<file path="src/rtl/mv_xform_ctrl.sv">
// Issue/flow controller for the pipelined 4x4 FP32 matrix-vector datapath:
// double-buffered matrix file, credit-throttled issue and a valid/ready result FIFO.
module mv_xform_ctrl #(
    parameter int IDW      = 8,
    parameter int PIPE_LAT = 5,
    parameter int OFD      = 8
) (
    input  logic                          clk,
    input  logic                          rst,
    input  logic                          cfg_we,
    input  logic [3:0]                    cfg_addr,
    input  logic [31:0]                   cfg_wdata,
    input  logic                          cfg_commit,
    output logic                          cfg_busy,
    input  logic                          s_valid,
    output logic                          s_ready,
    input  logic [IDW-1:0]                s_id,
    input  logic [127:0]                  s_vec,
    output logic [511:0]                  dp_mat,
    output logic                          dp_in_valid,
    output logic [IDW-1:0]                dp_in_id,
    output logic [127:0]                  dp_in_vec,
    input  logic                          dp_out_valid,
    input  logic [IDW-1:0]                dp_out_id,
    input  logic [127:0]                  dp_out_vec,
    output logic                          m_valid,
    input  logic                          m_ready,
    output logic [IDW-1:0]                m_id,
    output logic [127:0]                  m_vec,
    output logic [$clog2(PIPE_LAT+2)-1:0] inflight,
    output logic                          err_ovf
);

    localparam int IFW = $clog2(PIPE_LAT + 2);
    localparam int CW  = $clog2(OFD + 1);
    localparam int PW  = (OFD > 1) ? $clog2(OFD) : 1;
    localparam int SW  = ((IFW > CW) ? IFW : CW) + 1;
    localparam int EW  = IDW + 128;

    typedef enum logic [1:0] {
        ST_RUN   = 2'd0,
        ST_DRAIN = 2'd1,
        ST_SWAP  = 2'd2
    } state_t;

    function automatic logic [511:0] ident_mat();
        logic [511:0] m;
        m = {512{1'b0}};
        for (int i = 0; i < 4; i++) begin
            m[32*(i*5) +: 32] = 32'h3F80_0000;
        end
        return m;
    endfunction

    function automatic logic [PW-1:0] ptr_inc(input logic [PW-1:0] p);
        return (p == PW'(OFD - 1)) ? {PW{1'b0}} : p + PW'(1);
    endfunction

    localparam logic [511:0] IDENT_MAT = ident_mat();

    state_t          state_r, state_nxt_s;
    logic [511:0]    shadow_r, active_r;
    logic [IFW-1:0]  inflight_r;
    logic [EW-1:0]   mem_r [OFD];
    logic [PW-1:0]   rd_ptr_r, wr_ptr_r, rd_nxt_s;
    logic [CW-1:0]   count_r, count_nxt_s, remain_s;
    logic [IDW-1:0]  m_id_r;
    logic [127:0]    m_vec_r;
    logic            err_ovf_r;
    logic [SW-1:0]   occ_s;
    logic            s_ready_s, cfg_busy_s, swap_s;
    logic            issue_s, pop_s, full_s, wr_en_s, ovf_s, head_load_s;
    logic [EW-1:0]   head_s;

    // FSM state register
    always_ff @(posedge clk) begin
        if (rst) begin
            state_r <= ST_RUN;
        end else begin
            state_r <= state_nxt_s;
        end
    end

    // FSM next-state: a commit drains the pipe before the one-cycle matrix swap
    always_comb begin
        state_nxt_s = state_r;
        case (state_r)
            ST_RUN:   state_nxt_s = cfg_commit ? ST_DRAIN : ST_RUN;
            ST_DRAIN: state_nxt_s = (inflight_r == {IFW{1'b0}}) ? ST_SWAP : ST_DRAIN;
            ST_SWAP:  state_nxt_s = ST_RUN;
            default:  state_nxt_s = ST_RUN;
        endcase
    end

    assign occ_s = SW'(inflight_r) + SW'(count_r);

    // FSM outputs: issue only in RUN and only while every in-flight result has a FIFO slot
    always_comb begin
        s_ready_s  = 1'b0;
        cfg_busy_s = 1'b0;
        swap_s     = 1'b0;
        case (state_r)
            ST_RUN:   s_ready_s = !rst && (occ_s < SW'(OFD));
            ST_DRAIN: cfg_busy_s = 1'b1;
            ST_SWAP: begin
                cfg_busy_s = 1'b1;
                swap_s     = 1'b1;
            end
            default:  s_ready_s = 1'b0;
        endcase
    end

    assign issue_s = s_valid && s_ready_s;

    // Matrix register files; the swap copies the shadow as it was before any same-cycle write
    always_ff @(posedge clk) begin
        if (rst) begin
            shadow_r <= IDENT_MAT;
            active_r <= IDENT_MAT;
        end else begin
            if (cfg_we) begin
                shadow_r[32*cfg_addr +: 32] <= cfg_wdata;
            end
            if (swap_s) begin
                active_r <= shadow_r;
            end
        end
    end

    // In-flight credit counter, saturating at zero on a spurious return
    always_ff @(posedge clk) begin
        if (rst) begin
            inflight_r <= {IFW{1'b0}};
        end else begin
            case ({issue_s, dp_out_valid})
                2'b10:   inflight_r <= inflight_r + IFW'(1);
                2'b01:   inflight_r <= (inflight_r == {IFW{1'b0}}) ? inflight_r : inflight_r - IFW'(1);
                default: inflight_r <= inflight_r;
            endcase
        end
    end

    assign pop_s   = (count_r != {CW{1'b0}}) && m_ready;
    assign full_s  = (count_r == CW'(OFD));
    assign wr_en_s = dp_out_valid && (!full_s || pop_s);
    assign ovf_s   = dp_out_valid && full_s && !pop_s;

    // FIFO pointer/count next values and the head entry that m_id/m_vec will hold next cycle
    always_comb begin
        rd_nxt_s    = pop_s ? ptr_inc(rd_ptr_r) : rd_ptr_r;
        remain_s    = count_r - CW'(pop_s);
        head_s      = mem_r[rd_nxt_s];
        head_load_s = 1'b1;
        case ({wr_en_s, pop_s})
            2'b10:   count_nxt_s = count_r + CW'(1);
            2'b01:   count_nxt_s = count_r - CW'(1);
            default: count_nxt_s = count_r;
        endcase
        if (remain_s == {CW{1'b0}}) begin
            head_s      = {dp_out_id, dp_out_vec};
            head_load_s = wr_en_s;
        end else begin
            head_load_s = 1'b1;
        end
    end

    // FIFO storage
    always_ff @(posedge clk) begin
        if (wr_en_s) begin
            mem_r[wr_ptr_r] <= {dp_out_id, dp_out_vec};
        end
    end

    // FIFO control, registered head and sticky overflow flag
    always_ff @(posedge clk) begin
        if (rst) begin
            rd_ptr_r  <= {PW{1'b0}};
            wr_ptr_r  <= {PW{1'b0}};
            count_r   <= {CW{1'b0}};
            m_id_r    <= {IDW{1'b0}};
            m_vec_r   <= {128{1'b0}};
            err_ovf_r <= 1'b0;
        end else begin
            rd_ptr_r <= rd_nxt_s;
            count_r  <= count_nxt_s;
            if (wr_en_s) begin
                wr_ptr_r <= ptr_inc(wr_ptr_r);
            end
            if (head_load_s) begin
                {m_id_r, m_vec_r} <= head_s;
            end
            if (ovf_s) begin
                err_ovf_r <= 1'b1;
            end
        end
    end

    assign cfg_busy    = cfg_busy_s;
    assign s_ready     = s_ready_s;
    assign dp_mat      = active_r;
    assign dp_in_valid = issue_s;
    assign dp_in_id    = s_id;
    assign dp_in_vec   = s_vec;
    assign m_valid     = (count_r != {CW{1'b0}});
    assign m_id        = m_id_r;
    assign m_vec       = m_vec_r;
    assign inflight    = inflight_r;
    assign err_ovf     = err_ovf_r;

endmodule

</file>
<file path="config.mk">
export PLATFORM = ihp-sg13g2
export DESIGN_NAME = mv_xform_ctrl
export DESIGN_NICKNAME = d
export VERILOG_FILES = /design/src/rtl/mv_xform_ctrl.sv
export SDC_FILE = /design/constraint.sdc
export NUM_CORES = 2
export LEC_CHECK = 0
export CAP_MARGIN = 0
export CORE_UTILIZATION = 23
export DETAILED_ROUTE_END_ITERATION = 6
export DONT_BUFFER_PORTS = 1
export SYNTH_ARGS = -nofsm -noshare
export SYNTH_HDL_FRONTEND = slang
export SYNTH_SLANG_ARGS = --single-unit
export TNS_END_PERCENT = 100
</file>
<file path="constraint.sdc">
create_clock -name clk -period 1.66 [get_ports clk]
set_input_delay 0.332 -clock clk [delete_from_list [all_inputs] [get_ports clk]]
set_output_delay 0.332 -clock clk [all_outputs]
set_load 0.01 [all_outputs]
</file>
======== Yosys cells after proc, flatten, opt, wreduce, memory -nomap -nowiden ========
Memory sizes are Yosys's and may differ from the RTL's.
Cells that the tools add are included.
storage, ports and cells
  register bits ........................... 1176
  RAM bits ................................ 1088
  bits of input ports ..................... 315
  output and inout bits ................... 792
  word-level logic and storage cells ...... 68
  memories kept ........................... 1
memory list
  memory  words  width  read ports  clocked after Yosys merged registers in  write ports  line  RTL
  mem_r   8      136    1           0                                        1            64    logic [EW-1:0] mem_r [OFD];
operators by class
  add/sub/neg operators ................... 9
  order comparisons ....................... 1
  equal/unequal tests ..................... 10
  shift operators ......................... 2
  muxes and demuxes ....................... 17
  reductions and logical operators ........ 18
operator list
  cell                                                         count
  bitwise mux 512 bit                                          1
  variable shift 32 x 34 -> 512 bit (first input constant)     1
  variable part select 32 x 34 -> 512 bit                      1
  2-to-1 mux 136 bit                                           1
  negation 9 -> 34 bit                                         1
  2-to-1 mux 3 bit                                             4
  adder 3 x 1 -> 3 bit (second input constant)                 3
  one-hot mux 4 bit (2 select lines)                           1
  2-to-1 mux 1 bit                                             7
  == test 2 x 1 -> 1 bit (second input constant)               3
  == test 2 bit (second input constant)                        3
  == test 3 bit (second input constant)                        2
  logical AND 1 bit                                            6
  one-hot mux 3 bit (2 select lines)                           1
  adder 3 x 4 -> 5 bit                                         1
  less-than comparator 5 x 4 -> 1 bit (second input constant)  1
  adder 4 x 1 -> 4 bit (second input constant)                 1
  == test 4 bit (second input constant)                        1
  logical NOT 4 bit                                            1
  one-hot mux 2 bit (2 select lines)                           1
  nonzero test 2 bit                                           2
  nonzero test 4 bit                                           1
  subtractor 4 x 1 -> 4 bit                                    1
  subtractor 4 x 1 -> 4 bit (second input constant)            1
  9 further kinds                                              11

======== Logic depth before layout (Yosys ltp) ========
  depth after elaboration ................. 8
  depth in mapped cells ................... 11
  gate-level depth less buffers ........... 6

======== Worst setup path after synthesis ========
Ideal clock, no wire load.
  path type ............................... input -> register
  start point ............................. input port m_ready
  end point ............................... memory mem_r[2][100] (netlist name)
  library setup time ...................... 0.122 ns
  arrival time ............................ 1.303 ns
  required time ........................... 1.538 ns
  path slack .............................. 0.235 ns
  cell stages on the path ................. 11
  buffers on the path ..................... 6
  cell sequence ........................... buf_2 > inv_1 > nand3_1 > buf_4 > nand3b_1 > buf_2 > nor3_1 > buf_2 > buf_8 > buf_8 > mux2_1
between the ends
  longest elaborated chain between the ends .. 5
ends and longest elaborated chain
  element                                 line  RTL
  start, declared                         27    input logic m_ready,
  logical AND 1 bit                       143   assign pop_s = (count_r != {CW{1'b0}}) && m_ready;
  logical OR 1 bit                        145   assign wr_en_s = dp_out_valid && (!full_s || pop_s);
  logical AND 1 bit                       145
  2-to-1 mux 1 bit                        169   if (wr_en_s) begin
  2-to-1 mux 1 bit (implied by the code)  170   mem_r[wr_ptr_r] <= {dp_out_id, dp_out_vec};
  end, declared                           64
Every way passes these cells.

======== Worst setup path in the final report ========
  start point ............................. register count_r[3]
  end point ............................... register m_vec_r[102], in the netlist m_vec[102]
between the ends
  longest elaborated chain between the ends .. 5
  elaborated cells on any way between the ends .. 12
  classes of those cells .................. add/sub: 1; eq/ne: 1; mux: 3; reduce/logical: 6; memory: 1
ends and longest elaborated chain
  element                                                        line      RTL
  start, declared                                                66        logic [CW-1:0] count_r, count_nxt_s, remain_s;
  start signal, assigned                                         179       count_r <= {CW{1'b0}};
  start signal, assigned                                         185       count_r <= count_nxt_s;
  nonzero test 4 bit / == test 4 bit (equally long branches)     143, 144
  logical AND 1 bit / logical NOT 1 bit (equally long branches)  143, 145
  subtractor 4 x 1 -> 4 bit, or another cell as far along        151       remain_s = count_r - CW'(pop_s);
  logical NOT 4 bit, or another cell as far along                159       if (remain_s == {CW{1'b0}}) begin
  2-to-1 mux 136 bit / 2-to-1 mux 1 bit (equally long branches)  159
  end signal, assigned                                           181       m_vec_r <= {128{1'b0}};
  end signal, assigned                                           190       {m_id_r, m_vec_r} <= head_s;
  end, declared                                                  68        logic [127:0] m_vec_r;
Parallel ways exist; a longest one is shown, timed or not.
A chain may end at the register's enable or synchronous reset.

==> metrics <==
Residual DRC=0; register area=111000 um^2; Max clock buf depth=4; count of cell types in the netlist=35; clk_skew=40.8 ps; GRT overflow=0; number of global-route vias before repair=89400; pins over their fanout limit=5; Reg2Reg Depth=11; setup total negative slack=-7630 ps; die area=970000 um^2; die width=985 um; Metal4 Routed Length=16.0 mm; Port Buffers=0; Worst VDD drop=28.6 mV; Worst-path clk slew=30 ps; CTS sink count=2264; Worst-Margin Slew=839 ps; Post-Syn Area=208000 um^2; clk root buf=buf_16; FILL cells=58500; FF-to-FF Start=count_r[3]; placed insts=13900; H-tree levels=6; Metal2 Routed Length=262 mm; minimum clock period after layout=1790 ps; Detail Route Antenna Nets=0; final hold vios=0; Die Y=985 um; RSZ-0062 raised after global routing=true; Tcrit/Tclk final=108%; critical path arrival=2180 ps; worst-path fanout max=8; fin cells=14700; CP cell instances=buf_2 > buf_1 > nor3_2 > and2_1 > buf_1 > buf_2 > buf_2 > buf_1 > a21o_1 > a221oi_1 > a21o_1; core area=897000 um^2; commonest non-fill, non-tap cell in the layout=tiehi; DP HPWL=428 mm; First DRT Iteration DRCs=5222; Worst setup EP type=flop; Ys Warns=1; final wirelength=558 mm; share of cells above drive strength 1=9.40%; drt wl/cell=38.0 um; commonest non-fill, non-tap cells in the layout=tiehi (2264), dfrbpq_1 (2254), nand2_1 (2083); Fin Hold WS=163 ps; HP Class=input pin to flop; CTS tree=built; violated checks=max-fanout violations, negative setup slack; Boundary Pins=1107; via count=88500; register bit count reported by yosys=2264; Critical Path RT=2050 ps; static leakage=41700 nW; Total Routing Usage GR=6.89%; via-per-instance ratio=6.02; critical setup path kind=flop to flop; nets@finish=14900; Metal3 WL=279 mm; worst hold path startpoint=dp_out_valid; slowest stage delay, CP=220 ps; Max-cap violations=0; total power=152 mW; Worst setup SP type=flop; tap cells=0; worst skew pair latency=530 ps; FMAX=0.557 GHz; largest net degree at the start of global routing=283; Hold Path Stages=3; final worst slack=-134 ps; Setup crit start=count_r[3]; Placer Congestion=0.511; Final setup viols=175; sequential share of the synthesized area=53.4%; Max-slew headroom=66.5%; Primary FF master, synth=dfrbpq_1; outcome=finished with violations; Initial Util=23.1%; CP max-delay cell=buf_1; initial antenna violation count=53; CTS Buf Count=355; # rows=250; synthesized area per cell=18.7 um^2; First-pass DRT Iterations=5; Post-Synthesis Cells=11100; Layout area overhead=23.2%; global-route wire length before repair=761 mm; Slew Limit Fails=0; pre-CTS setup slack=-927 ps; PwrDens=595 nW/um^2; multi-input logic area=80900 um^2
[report_power, final]
group / switching, mW / internal [mW]
clock: 17.9 / 34.3
sequential: 2.66 / 80.8
combinational: 8.18 / 8.39
total: 28.7 / 123
[state kept, by name, summed over array words and instances (netlist names)]
signal,cells
mem_r,1088
dp_mat,512
shadow_r,512
m_vec,128
m_id,8
count_r,4
inflight,3
rd_ptr_r,3
wr_ptr_r,3
state_r,2
err_ovf,1
[through the flow]
stage | utilization, % | cell area, um^2
floorplan | - | 224000
global placement | 25.7 | 231000
detailed placement | 25.7 | 231000
CTS | 28.3 | 254000
global route | 28.5 | 256000
finish | 28.5 | 256000
[synth_stat cells, drive strengths merged (139+ instances only)]
master,count,share of area (%)
a21o,271,1.7
a221oi,410,2.9
a21oi,1388,6.1
dfrbpq,2264,53
nand3,283,1.2
mux2,1420,12
nand2,2085,7.3
nor2b,176,0.77
or3,139,0.85
buf,1421,7.6
o21ai,416,1.8
nand2b,411,1.8
[cell families after synthesis]
group	share of synthesized area [%]
muxes	12.4
other	0.00350
AOI/OAI and AO/OA	12.4
DFF	53.4
buffers and inverters	7.60
and+or+nand+nor	14.1
xor gates and xnor gates	0.0350
[layer usage]
layer | vias up | global-route usage [%] | share of wire [%]
Metal1 | 45200 | - | -
Metal4 | 108 | 0.208 | 2.9
Metal3 | 2080 | 12.5 | 50
Metal5 | - | 0.0467 | 0.24
Metal2 | 41100 | 14.9 | 47
[layout make-up]
class                           instances  area share (%)
Sequential cell                      2264            43.4
Multi-Input combinational cell       7411            31.6
Timing Repair Buffer                 2316            11.5
Clock buffer                          394            6.95
Tie cell                             2264            6.42
Antenna cell                           26          0.0553
Inverter                               10          0.0234
Clock inverter                          4         0.00993
[final timing paths]
path,end,slack (ps)
worst min register to register,dp_mat[472],260
worst min-delay path,inflight[2],160
worst max-delay path,m_vec[102],-130
worst max register to register,m_vec[102],-130
[critical path: cells and delay by family (launching register included)]
| family | cells | cell delay (ps) |
|---|---|---|
| DFF | 1 | 190 |
| AOI/OAI and AO/OA | 3 | 320 |
| buffers and inverters | 6 | 850 |
| and+or+nand+nor | 2 | 340 |
[what timing repair did]
| action | 4_1_cts | 5_1_grt |
|---|---|---|
| pin swaps | 84 | 45 |
| gates cloned | 0 | 0 |
| setup endpoints to repair | 344 | 834 |
| hold buffers | 188 | 5 |
| resized for setup | 241 | 60 |
| setup buffers | 50 | 20 |
| hold endpoints to repair | 1393 | 5 |
Power figures use the tool's default switching activity.
